### config.mk
export PLATFORM = ihp-sg13g2
export DESIGN_NAME = mem_arbiter
export DESIGN_NICKNAME = d
export VERILOG_FILES = /design/src/rtl/mem_arbiter_pkg.sv /design/src/rtl/mem_arbiter_rr_arbiter2.sv /design/src/rtl/mem_arbiter.sv
export SDC_FILE = /design/constraint.sdc
export NUM_CORES = 1
export LEC_CHECK = 0
export BUFFER_PORTS_ARGS = -buffer_cell sg13g2_buf_1
export CORE_UTILIZATION = 47
export DETAILED_ROUTE_END_ITERATION = 8
export GPL_TIMING_DRIVEN = 0
export PLACE_DENSITY = 0.76
export REMOVE_ABC_BUFFERS = 1
export SLEW_MARGIN = 20
export SYNTH_ARGS = -nofsm -noshare
export SYNTH_HDL_FRONTEND = slang
export SYNTH_SLANG_ARGS = --single-unit
### constraint.sdc
create_clock -name clk -period 1.75 [get_ports clk]
set_input_delay 0.35 -clock clk [delete_from_list [all_inputs] [get_ports clk]]
set_output_delay 0.35 -clock clk [all_outputs]
set_load 0.02 [all_outputs]
### src/rtl/mem_arbiter_pkg.sv
// Shared types and defaults for the two-requester memory port arbiter.
package mem_arbiter_pkg;

  localparam int DEFAULT_ADDR_WIDTH = 32;
  localparam int DEFAULT_DATA_WIDTH = 32;
  localparam int DEFAULT_READ_LATENCY = 1;
  localparam int CNT_WIDTH = 4;

  // IDLE arbitrates, ACCESS waits out the memory latency, RESP carries the ack.
  typedef enum logic [1:0] {
    IDLE   = 2'd0,
    ACCESS = 2'd1,
    RESP   = 2'd2
  } arbState_t;

  typedef enum logic {
    FETCH = 1'b0,
    DATA  = 1'b1
  } grant_t;

endpackage

### src/rtl/mem_arbiter_rr_arbiter2.sv
// Combinational two-way round-robin pick between fetch and data requests.
module rr_arbiter2
  import mem_arbiter_pkg::*;
(
  input  logic   fetchReq,
  input  logic   dataReq,
  input  grant_t lastGrant,
  output logic   pickValid,
  output grant_t pick
);

  // A lone request always wins; a tie goes to whoever was not served last.
  always_comb begin
    pickValid = fetchReq | dataReq;
    pick      = FETCH;
    if (fetchReq && dataReq) begin
      pick = (lastGrant == DATA) ? FETCH : DATA;
    end else if (dataReq) begin
      pick = DATA;
    end
  end

endmodule

### src/rtl/mem_arbiter.sv
// Shares the controller's virtual-address port between instruction fetch and
// data load/store.
//
// Handshake: a requester raises req with stable operands and keeps them until
// its ack. Requests are sampled only in IDLE. The ack is a single-cycle pulse
// in RESP. Read data is valid in the ack cycle and is then held until the next
// read for that requester. Dropping req early never aborts a transaction.
module mem_arbiter
  import mem_arbiter_pkg::*;
#(
  parameter int ADDR_WIDTH   = DEFAULT_ADDR_WIDTH,
  parameter int DATA_WIDTH   = DEFAULT_DATA_WIDTH,
  parameter int READ_LATENCY = DEFAULT_READ_LATENCY
) (
  input  logic                  clk,
  input  logic                  rst,
  input  logic                  fetchReq,
  input  logic [ADDR_WIDTH-1:0] fetchAddress,
  output logic                  fetchAck,
  output logic [DATA_WIDTH-1:0] fetchData,
  input  logic                  dataReq,
  input  logic [ADDR_WIDTH-1:0] dataAddress,
  input  logic [DATA_WIDTH-1:0] dataIn,
  input  logic                  dataWEn,
  output logic                  dataAck,
  output logic [DATA_WIDTH-1:0] dataOut,
  output logic [ADDR_WIDTH-1:0] memAddress,
  output logic [DATA_WIDTH-1:0] memDataIn,
  output logic                  memWEn,
  input  logic [DATA_WIDTH-1:0] memDataOut,
  output logic [1:0]            stateDbg
);

  localparam logic [CNT_WIDTH-1:0] READ_CNT = CNT_WIDTH'(READ_LATENCY);

  arbState_t state, stateNext;
  grant_t    sel, lastGrant, pick;
  logic      pickValid;
  logic      grantNow, finishNow;
  logic      isWrite;
  logic [CNT_WIDTH-1:0] cnt;

  assign stateDbg = state;

  rr_arbiter2 u_rr (
    .fetchReq  (fetchReq),
    .dataReq   (dataReq),
    .lastGrant (lastGrant),
    .pickValid (pickValid),
    .pick      (pick)
  );

  // State register.
  always_ff @(posedge clk or negedge rst) begin
    if (!rst) begin
      state <= IDLE;
    end else begin
      state <= stateNext;
    end
  end

  // Next state plus the grant/finish strobes that steer the datapath.
  always_comb begin
    stateNext = state;
    grantNow  = 1'b0;
    finishNow = 1'b0;
    case (state)
      IDLE: begin
        if (pickValid) begin
          grantNow  = 1'b1;
          stateNext = ACCESS;
        end
      end
      ACCESS: begin
        if (cnt == CNT_WIDTH'(1)) begin
          finishNow = 1'b1;
          stateNext = RESP;
        end
      end
      RESP:    stateNext = IDLE;
      default: stateNext = IDLE;
    endcase
  end

  // Memory-side registers, latency counter, response data and ack pulses.
  always_ff @(posedge clk or negedge rst) begin
    if (!rst) begin
      sel        <= FETCH;
      lastGrant  <= DATA;
      isWrite    <= 1'b0;
      cnt        <= '0;
      memAddress <= '0;
      memDataIn  <= '0;
      memWEn     <= 1'b0;
      fetchAck   <= 1'b0;
      dataAck    <= 1'b0;
      fetchData  <= '0;
      dataOut    <= '0;
    end else begin
      fetchAck <= 1'b0;
      dataAck  <= 1'b0;
      if (grantNow) begin
        sel        <= pick;
        lastGrant  <= pick;
        memAddress <= (pick == DATA) ? dataAddress : fetchAddress;
        memDataIn  <= (pick == DATA) ? dataIn : '0;
        memWEn     <= (pick == DATA) && dataWEn;
        isWrite    <= (pick == DATA) && dataWEn;
        // A write needs no read-back wait, so it completes after one cycle.
        cnt        <= ((pick == DATA) && dataWEn) ? CNT_WIDTH'(1) : READ_CNT;
      end else if (state == ACCESS) begin
        memWEn <= 1'b0;
        cnt    <= cnt - CNT_WIDTH'(1);
        if (finishNow) begin
          if (!isWrite) begin
            if (sel == FETCH) fetchData <= memDataOut;
            else              dataOut   <= memDataOut;
          end
          fetchAck <= (sel == FETCH);
          dataAck  <= (sel == DATA);
        end
      end
    end
  end

endmodule

==> impl_metrics.json, run 1 <==
{
  "status": "complete, but fails checks",
  "violations": "max-fanout violations",
  "max_cap_violations": 0,
  "diodes": 0,
  "powerDensity_mw_per_mm2": 1030,
  "place_hpwl_mm": 23.2,
  "whs_ns": 0.156,
  "multi_input_area_mm2": 0.00339,
  "die_h_um": 187,
  "drv_fanout": 1,
  "max_freq_ghz": 0.699,
  "initial_core_util_pct": 48.7,
  "worstPathRequired_ns": 1.98,
  "rows": 39,
  "antenna_found_initial": 0,
  "placedCellCount": 832,
  "yosysWarnings": 1,
  "routed_via_density": 6.16,
  "numClockSinks": 140,
  "rsz0062_at_grt": "false",
  "ys_seq_elements": 140,
  "clk_latency_ns": 0.37,
  "postCtsSetupBuffers": 0,
  "syn_area_per_cell_um2": 20.9,
  "slew-limit-headroom_pct": 89.1,
  "cts_tree": "done",
  "vias": 5500,
  "core_area_mm2": 0.0224,
  "ys_seq_area_share_pct": 63.0,
  "min_path_type": "input pin to flop",
  "postCtsResizedCells": 0,
  "finalHoldViolations": 0,
  "ir_worst_vdd_v": 0.0138,
  "fin_nets": 1016,
  "critical_path.endpoint_type": "flop",
  "crit_type": "flop to flop",
  "critPathArrivalTime_ns": 1.66,
  "grt_max_degree": 17,
  "fin_tns_setup_ns": 0,
  "fp.dieW_um": 187,
  "grt_pass1_vias": 5952,
  "wl_per_cell_um": 32.8,
  "finalPower_mw": 15.0,
  "ant_nets": 0,
  "finClkSkew_ns": 0.00978,
  "yosysUniqueCellTypes": 24,
  "syn_area_mm2": 0.0109,
  "io_pins": 266,
  "fillers": 1054,
  "final_cells": 893,
  "cts_buffers": 49,
  "maxSlewViolCount": 0,
  "crit_fanout": 8,
  "synthCells": 521,
  "cts_buffer_depth": 3,
  "dpl_cell_area_mm2": 0.0131,
  "worst_pin_slew_ns": 0.272,
  "drcViolationCount": 0,
  "die_area_mm2": 0.0350,
  "nWellTaps": 0,
  "setup.worst_path.start_class": "flop",
  "dr.pass1.iters": 4,
  "grt_pass1_wl_mm": 44.6,
  "holdBufCountCts": 0,
  "first_iter_violations": 307,
  "place_congestion": 0.613,
  "syn_to_final_growth_pct": 34.5,
  "finalSetupViolCount": 0,
  "min_period_ns": 1.43,
  "grt_usage_pct": 11.0,
  "grt_overflow": 0,
  "layout-drive-gt1-share_pct": 5.71,
  "finalCritPeriodShare_pct": 81.7,
  "design_area_mm2": 0.0146,
  "clk_pin_slew_worst_paths_ns": 0.03,
  "htree_num_levels": 5,
  "cts_root_buf": "buf_8",
  "port_buffers": 265,
  "ff_latch_area_mm2": 0.00686,
  "p_leak_nw": 594,
  "routed_wirelength_mm": 29.3
}
-- cell usage after synthesis --
library cell / n / area, um2
a22oi_1: 1 / 10.8
nand2_1: 4 / 29.0
a21o_1: 1 / 12.7
a21oi_1: 1 / 9.07
buf_1: 37 / 269
nor2b_1: 1 / 9.07
nor2_1: 3 / 21.8
o21ai_1: 104 / 943
nand3_1: 34 / 308
nand2b_2: 1 / 14.5
nand3b_1: 1 / 12.7
nand4_1: 65 / 708
nor4_2: 1 / 21.8
and2_1: 2 / 18.1
nor3_1: 2 / 18.1
mux2_1: 65 / 1180
buf_4: 1 / 14.5
inv_1: 37 / 201
or4_1: 1 / 14.5
nand2b_1: 3 / 27.2
dfrbpq_1: 140 / 6860
or2_1: 4 / 36.3
buf_8: 3 / 70.8
buf_2: 9 / 81.6
-- registers in the layout (all words and copies together), names as in the netlist, 2 cells and up --
register	count
memDataIn	32
cnt	4
fetchData	32
dataOut	32
memAddress	32
stateDbg	2
-- logic make-up after synthesis --
group                  synth area share, %
DFF                                   63.0
and+or+nand+nor                       11.4
AOI/OAI and AO/OA                     8.96
buffers and inverters                 5.85
muxes                                 10.8
-- critical path: stages (launching register included) --
cell	delay [ns]
dfrbpq_1	0.22
nor2_1	0.07
buf_1	0.14
buf_1	0.21
nand3_1	0.14
buf_1	0.18
buf_1	0.20
o21ai_1	0.13
-- placed cells by master, fill, tap and decap left out, drive strengths merged --
cell type,n
nor4,1
nand2b,4
and2,2
or2,4
nand3b,1
nor2,3
inv,49
mux2,65
a21o,1
nor2b,1
nand3,34
dfrbpq,140
a21oi,1
o21ai,104
a22oi,1
or4,1
nand2,4
nor3,2
nand4,65
buf,410
-- metrics by stage --
stage	util [%]	worst slack (ns)
5_1_grt	65.5	0.179
3_5_place_dp	58.5	0.0947
2_1_floorplan	-	-1.41
3_3_place_gp	55.4	-2.34
4_1_cts	65.5	0.308
6_report	65.5	0.320
-- per-layer routing --
| layer | global-route usage [%] | share of wire (%) | wire, um |
|---|---|---|---|
| Metal5 | 0 | 0.020 | 6 |
| Metal4 | 0.290 | 3.4 | 998 |
| Metal3 | 18.8 | 49 | 14400 |
| Metal2 | 25.8 | 47 | 13900 |
-- report_power, final --
part           internal, mW  total [mW]  switching (mW)
registers              6.47        7.00           0.523
clock network          2.73        3.88            1.16
logic                  1.52        4.13            2.62
-- cell type report --
class | count | area share, %
Inverter | 37 | 1.38
Timing Repair Buffer | 361 | 17.9
Sequential cell | 140 | 46.8
Clock buffer | 49 | 10.3
Clock inverter | 12 | 0.446
Multi-Input combinational cell | 294 | 23.2
-- worst paths after layout --
| kind | startpoint | endpoint | cells after the start | slack (ns) |
|---|---|---|---|---|
| worst max-delay path | stateDbg[0] | memDataIn[6] | 7 | 0.32 |
| worst min-delay path | dataIn[25] | memDataIn[25] | 3 | 0.16 |
| worst max register to register | stateDbg[0] | memDataIn[6] | 7 | 0.32 |
| worst min register to register | sel | dataAck | 1 | 0.28 |
| max in group asynchronous | rst | memAddress[12] | 4 | 0.77 |
| min in group asynchronous | rst | memDataIn[9] | 2 | 0.39 |
Power figures use the tool's default switching activity.
==> run 2: changes to the inputs <==
--- a/config.mk
+++ b/config.mk
@@ -5,11 +5,12 @@
 export SDC_FILE = /design/constraint.sdc
 export NUM_CORES = 1
 export LEC_CHECK = 0
+export ABC_AREA = 1
 export BUFFER_PORTS_ARGS = -buffer_cell sg13g2_buf_1
-export CORE_UTILIZATION = 47
+export CORE_UTILIZATION = 45
 export DETAILED_ROUTE_END_ITERATION = 8
 export GPL_TIMING_DRIVEN = 0
-export PLACE_DENSITY = 0.76
+export PLACE_DENSITY = 0.75
 export REMOVE_ABC_BUFFERS = 1
 export SLEW_MARGIN = 20
 export SYNTH_ARGS = -nofsm -noshare
==> constraint.sdc (replaced) <==
create_clock -name clk -period 1.3 [get_ports clk]
set_input_delay 0.26 -clock clk [delete_from_list [all_inputs] [get_ports clk]]
set_output_delay 0.26 -clock clk [all_outputs]
set_load 0.02 [all_outputs]
==> impl_metrics.json, run 2 <==
{
  "status": "complete, but fails checks",
  "violations": "max-fanout violations",
  "place_congestion": 0.622,
  "numClockSinks": 140,
  "yosysWarnings": 1,
  "crit_type": "flop to flop",
  "finClkSkew_ns": 0.00600,
  "port_buffers": 265,
  "min_period_ns": 1.22,
  "syn_to_final_growth_pct": 35.1,
  "final_cells": 1033,
  "antenna_found_initial": 0,
  "post_synth_main_area_contributors": "dfrbpq_1 60%, nand2_2 12%, nand2_1 9.0%, nand3_1 7.6%, o21ai_1 2.8%",
  "core_area_mm2": 0.0247,
  "fin_tns_setup_ns": 0,
  "ys_seq_area_share_pct": 59.8,
  "drcViolationCount": 0,
  "fin_nets": 1156,
  "synthCells": 641,
  "wl_per_cell_um": 28.4,
  "dr.pass1.iters": 4,
  "initial_core_util_pct": 46.5,
  "synth_top_area_share_pct": 59.8,
  "cts_buffers": 49,
  "maxSlewViolCount": 0,
  "nWellTaps": 0,
  "reg2reg_slack_ns": 0.08,
  "die_area_mm2": 0.0379,
  "finalSetupViolCount": 0,
  "first_iter_violations": 229,
  "finalHoldViolations": 0,
  "placedCellCount": 957,
  "worst_pin_slew_ns": 0.272,
  "grt_overflow": 0,
  "layout_commonest_cell": "buf_1",
  "die_h_um": 195,
  "p_leak_nw": 688,
  "ff_latch_area_mm2": 0.00686,
  "layout-drive-gt1-share_pct": 21.8,
  "synth_top_cell_by_area": "dfrbpq_1",
  "diodes": 0,
  "place_hpwl_mm": 23.4,
  "powerDensity_mw_per_mm2": 1310,
  "fillers": 1278,
  "finalCritPeriodShare_pct": 93.9,
  "grt_max_degree": 17,
  "yosysUniqueCellTypes": 23,
  "grt_pass1_wl_mm": 44.2,
  "yosysMostFrequentCell": "nand2_1",
  "critPathArrivalTime_ns": 1.47,
  "rr_endpoint": "fetchData[30]",
  "r2r-start": "cnt[0]",
  "ir_worst_vdd_v": 0.0137,
  "crit_end": "fetchData[30]",
  "htree_num_levels": 5,
  "netlist_top_cells_count": "143 x nand2_1, 140 x dfrbpq_1, 124 x nand2_2",
  "clk_latency_ns": 0.37,
  "syn_area_per_cell_um2": 17.9,
  "crit_start": "cnt[0]",
  "critical_path.endpoint_type": "flop",
  "setup.worst_path.start_class": "flop",
  "max_cap_violations": 0,
  "min_path_type": "input pin to flop",
  "multi_input_area_mm2": 0.00381,
  "cts_tree": "done",
  "reg2reg_depth": 11,
  "routed_wirelength_mm": 29.3,
  "cts_buffer_depth": 3,
  "holdBufCountCts": 0,
  "cts_root_buf": "buf_8",
  "worstPathRequired_ns": 1.55,
  "clk_pin_slew_worst_paths_ns": 0.02,
  "routed_via_density": 5.31,
  "ant_nets": 0,
  "final_cell_mix": "332 x buf_1, 142 x nand2_1, 137 x dfrbpq_1, 125 x nand2_2, 96 x nand3_1",
  "max_freq_ghz": 0.819,
  "crit_fanout": 8,
  "grt_pass1_vias": 5959,
  "slew-limit-headroom_pct": 89.2,
  "synth_flop_cell": "dfrbpq_1",
  "syn_area_mm2": 0.0115,
  "ys_seq_elements": 140,
  "rows": 41,
  "vias": 5483,
  "fp.dieW_um": 195,
  "whs_ns": 0.0619,
  "grt_usage_pct": 10.2,
  "io_pins": 266,
  "drv_fanout": 1
}
## run 2: report_power, final
group	switching (mW)	internal, mW	total [mW]
Combinational	3.72	2.11	5.83
Sequential	0.720	8.58	9.30
Clock	1.54	3.67	5.21
Total	5.98	14.4	20.3
## run 2: worst min-delay path by stage
| stage | startpoint | endpoint | slack (ns) | cells after the start |
|---|---|---|---|---|
| floorplan | cnt[3] | cnt[3] | 0.27 | 1 |
| global placement | fetchData[30] | fetchData[30] | 0.27 | 2 |
| detailed placement | dataOut[9] | dataOut[9] | 0.28 | 2 |
| CTS | dataIn[16] | memDataIn[16] | 0.04 | 3 |
| global route | dataIn[16] | memDataIn[16] | 0.03 | 3 |
| finish | dataIn[16] | memDataIn[16] | 0.06 | 3 |
## run 2: per-stage QoR
stage | setup slack [ns] | total power, mW | util (%) | cell area (um2)
finish | 0.0789 | 20.3 | 62.8 | 15500
global route | -0.0180 | 21.3 | 62.8 | 15500
CTS | 0.00163 | 20.2 | 61.7 | 15200
detailed placement | -0.687 | 14.8 | 54.6 | 13500
global placement | -2.55 | 14.2 | 51.9 | 12800
floorplan | -0.920 | 12.4 | - | 10900
## run 2: kinds of logic (layout without fill, tap and decap cells)
group | count (synthesis) | in the layout | synth area share, %
simple gates | 376 | 376 | 29.6
flops | 140 | 140 | 59.8
compound gates | 44 | 44 | 3.57
buf+inv | 81 | 473 | 7.11
## run 2: per-layer routing
metal / GRT usage [%] / wire length (um)
Metal5: 0 / 0
Metal4: 0 / 369
Metal3: 18.3 / 14800
Metal2: 23.0 / 14100
## run 2: cell type report
type | count | area share [%]
inverter | 42 | 1.56
multi-input combinational | 420 | 24.5
timing repair buffer | 370 | 19.5
clock inverter | 12 | 0.421
clock buffer | 49 | 9.70
sequential | 140 | 44.3
## run 2: repair_timing
item                       CTS  global route
setup buffers                3            16
pin swaps                    3             8
setup endpoints to repair  104            73
resized for setup           48            23
cloned                       0             0
## run 2: worst max-delay path: stages (launching register included)
cell and delay (ns):
dfrbpq_2 0.19, inv_4 0.03, nor2_2 0.05, nand2_2 0.09
nor3_2 0.14, buf_8 0.11, buf_8 0.08, nand2_2 0.11
buf_8 0.11, buf_4 0.11, nand2_1 0.05, nand2_1 0.04
==> run 3: changes to the inputs <==
--- a/config.mk
+++ b/config.mk
@@ -7,6 +7,7 @@
 export LEC_CHECK = 0
 export ABC_AREA = 1
 export BUFFER_PORTS_ARGS = -buffer_cell sg13g2_buf_1
+export CORE_MARGIN = 20
 export CORE_UTILIZATION = 45
 export DETAILED_ROUTE_END_ITERATION = 8
 export GPL_TIMING_DRIVEN = 0
==> constraint.sdc (replaced) <==
create_clock -name clk -period 1.3 [get_ports clk]
set_input_delay 0.065 -clock clk [delete_from_list [all_inputs] [get_ports clk]]
set_output_delay 0.065 -clock clk [all_outputs]
set_load 0.02 [all_outputs]
==> impl_metrics.json, run 3 (same netlist as run 2, synthesis figures left out) <==
{
  "finalHoldViolations": 0,
  "io_pins": 266,
  "routed_via_density": 5.76,
  "cpMostUsedCell": "nand2_2",
  "grt_overflow": 0,
  "maxSlewViolCount": 0,
  "clk_pin_slew_worst_paths_ns": 0.03,
  "cts_tree": "done",
  "final_cell_mix": "328 x buf_1, 142 x nand2_1, 136 x dfrbpq_1, 129 x dlygate4sd3_1, 125 x nand2_2",
  "first_iter_violations": 458,
  "core_area_mm2": 0.0247,
  "port_buffers": 265,
  "finClkSkew_ns": 0.00505,
  "p_leak_nw": 633,
  "cp_top_family": "buffers and inverters",
  "antenna_found_initial": 0,
  "path_buf_inv": 5,
  "fin_nets": 1283,
  "diodes": 0,
  "critPathArrivalTime_ns": 1.47,
  "finalSetupViolCount": 0,
  "initial_core_util_pct": 46.5,
  "reg2reg_depth": 11,
  "place_hpwl_mm": 23.6,
  "setup.worst_path.start_class": "flop",
  "setup_ws_ns": 0.0737,
  "design_area_mm2": 0.0175,
  "grt_pass1_wl_mm": 54.2,
  "final_cells": 1160,
  "ant_nets": 0,
  "worstPathRequired_ns": 1.55,
  "violations": "max-fanout violations",
  "nWellTaps": 0,
  "vias": 6676,
  "status": "complete, but fails checks",
  "dr.pass1.iters": 4,
  "min_path_type": "input pin to flop",
  "syn_to_final_growth_pct": 52.6,
  "finalCritPeriodShare_pct": 94.3,
  "powerDensity_mw_per_mm2": 1190,
  "die_h_um": 200,
  "rows": 41,
  "drv_fanout": 1,
  "worst_pin_slew_ns": 0.263,
  "cp.depth": 11,
  "cts_buffer_depth": 3,
  "wl_per_cell_um": 31.8,
  "ir_worst_vdd_v": 0.0139,
  "layout_commonest_cell": "buf_1",
  "fp.dieW_um": 200,
  "crit_fanout": 8,
  "grt_pass1_vias": 6816,
  "numClockSinks": 140,
  "slew-limit-headroom_pct": 89.5,
  "slowest_stage": "dfrbpq_2",
  "whs_ns": 0.125,
  "min_period_ns": 1.23,
  "crit_type": "flop to flop",
  "slowest_delay_ns": 0.19,
  "routed_wirelength_mm": 36.9,
  "max_freq_ghz": 0.815,
  "cts_buffers": 49,
  "post-route-util_pct": 70.9,
  "grt_max_degree": 17,
  "cts_root_buf": "buf_8",
  "die_area_mm2": 0.0399,
  "max_cap_violations": 0,
  "placedCellCount": 950,
  "drcViolationCount": 0,
  "crit_chain": "inv_4 > nor2_2 > nand2_2 > nor3_2 > buf_2 > buf_8 > nand2_2 > buf_8 > buf_4 > nand2_2 > nand2_2",
  "grt_usage_pct": 12.3,
  "layout-drive-gt1-share_pct": 19.7,
  "dpl_cell_area_mm2": 0.0134,
  "worstHoldPathCells": 5,
  "critical_path.endpoint_type": "flop",
  "place_congestion": 0.653,
  "clk_latency_ns": 0.37,
  "place_worst_setup_slack_ns": -0.531,
  "htree_num_levels": 5
}
[run 3: worst register-to-register path, delay by kind of cell (launching register included)]
family / cells / stage delay (ns)
buf+inv: 5 / 0.46
flops: 1 / 0.19
simple gates: 6 / 0.45
[run 3: power breakdown]
group | switching [mW] | total (mW) | internal [mW]
registers | 0.765 | 9.34 | 8.58
logic | 3.99 | 6.21 | 2.22
clock network | 1.62 | 5.29 | 3.67
total | 6.37 | 20.8 | 14.5
[run 3: through the flow]
step	total power [mW]	setup TNS (ns)
6_report	20.8	0
2_1_floorplan	12.4	-84.59
4_1_cts	20.4	0
3_5_place_dp	14.7	-31.12
5_1_grt	21.7	-0.0182
3_3_place_gp	14.2	-516.03
[run 3: cell type report]
cell class / count / area [um2]
fillers: 1010 / 7180
flip-flops and latches: 140 / 6870
repair buffers: 497 / 5030
multi-input cells: 420 / 3810
clock buffers: 49 / 1500
inverters: 42 / 241
clock inverters: 12 / 65.3
[run 3: repair_timing]
| item | in CTS | in global routing |
|---|---|---|
| pin swaps | 4 | 3 |
| gates resized for setup | 46 | 24 |
| setup buffers | 9 | 18 |
| hold buffers | 129 | 0 |
| setup endpoints to repair | 99 | 91 |
| endpoints found under the hold margin | 130 | 0 |
[run 3: path summary, 6_finish.rpt]
check / startpoint / to / slack, ns
worst max register to register: cnt[0] / dataOut[31] / 0.07
min in group asynchronous: rst / memAddress[7] / 0.16
max in group asynchronous: rst / dataOut[22] / 0.51
worst min register to register: dataOut[27] / dataOut[27] / 0.28
worst min-delay path: fetchReq / memDataIn[10] / 0.12
worst max-delay path: cnt[0] / dataOut[31] / 0.07
[run 3: metal layers]
metal	track usage [%]	wire length (um)	vias to the layer above	part of all wire, %
Metal1	-	-	3185	-
Metal2	29.9	17800	3193	48
Metal3	19.8	17100	294	46
Metal4	0.685	1930	4	5.2
Metal5	0	47	-	0.13
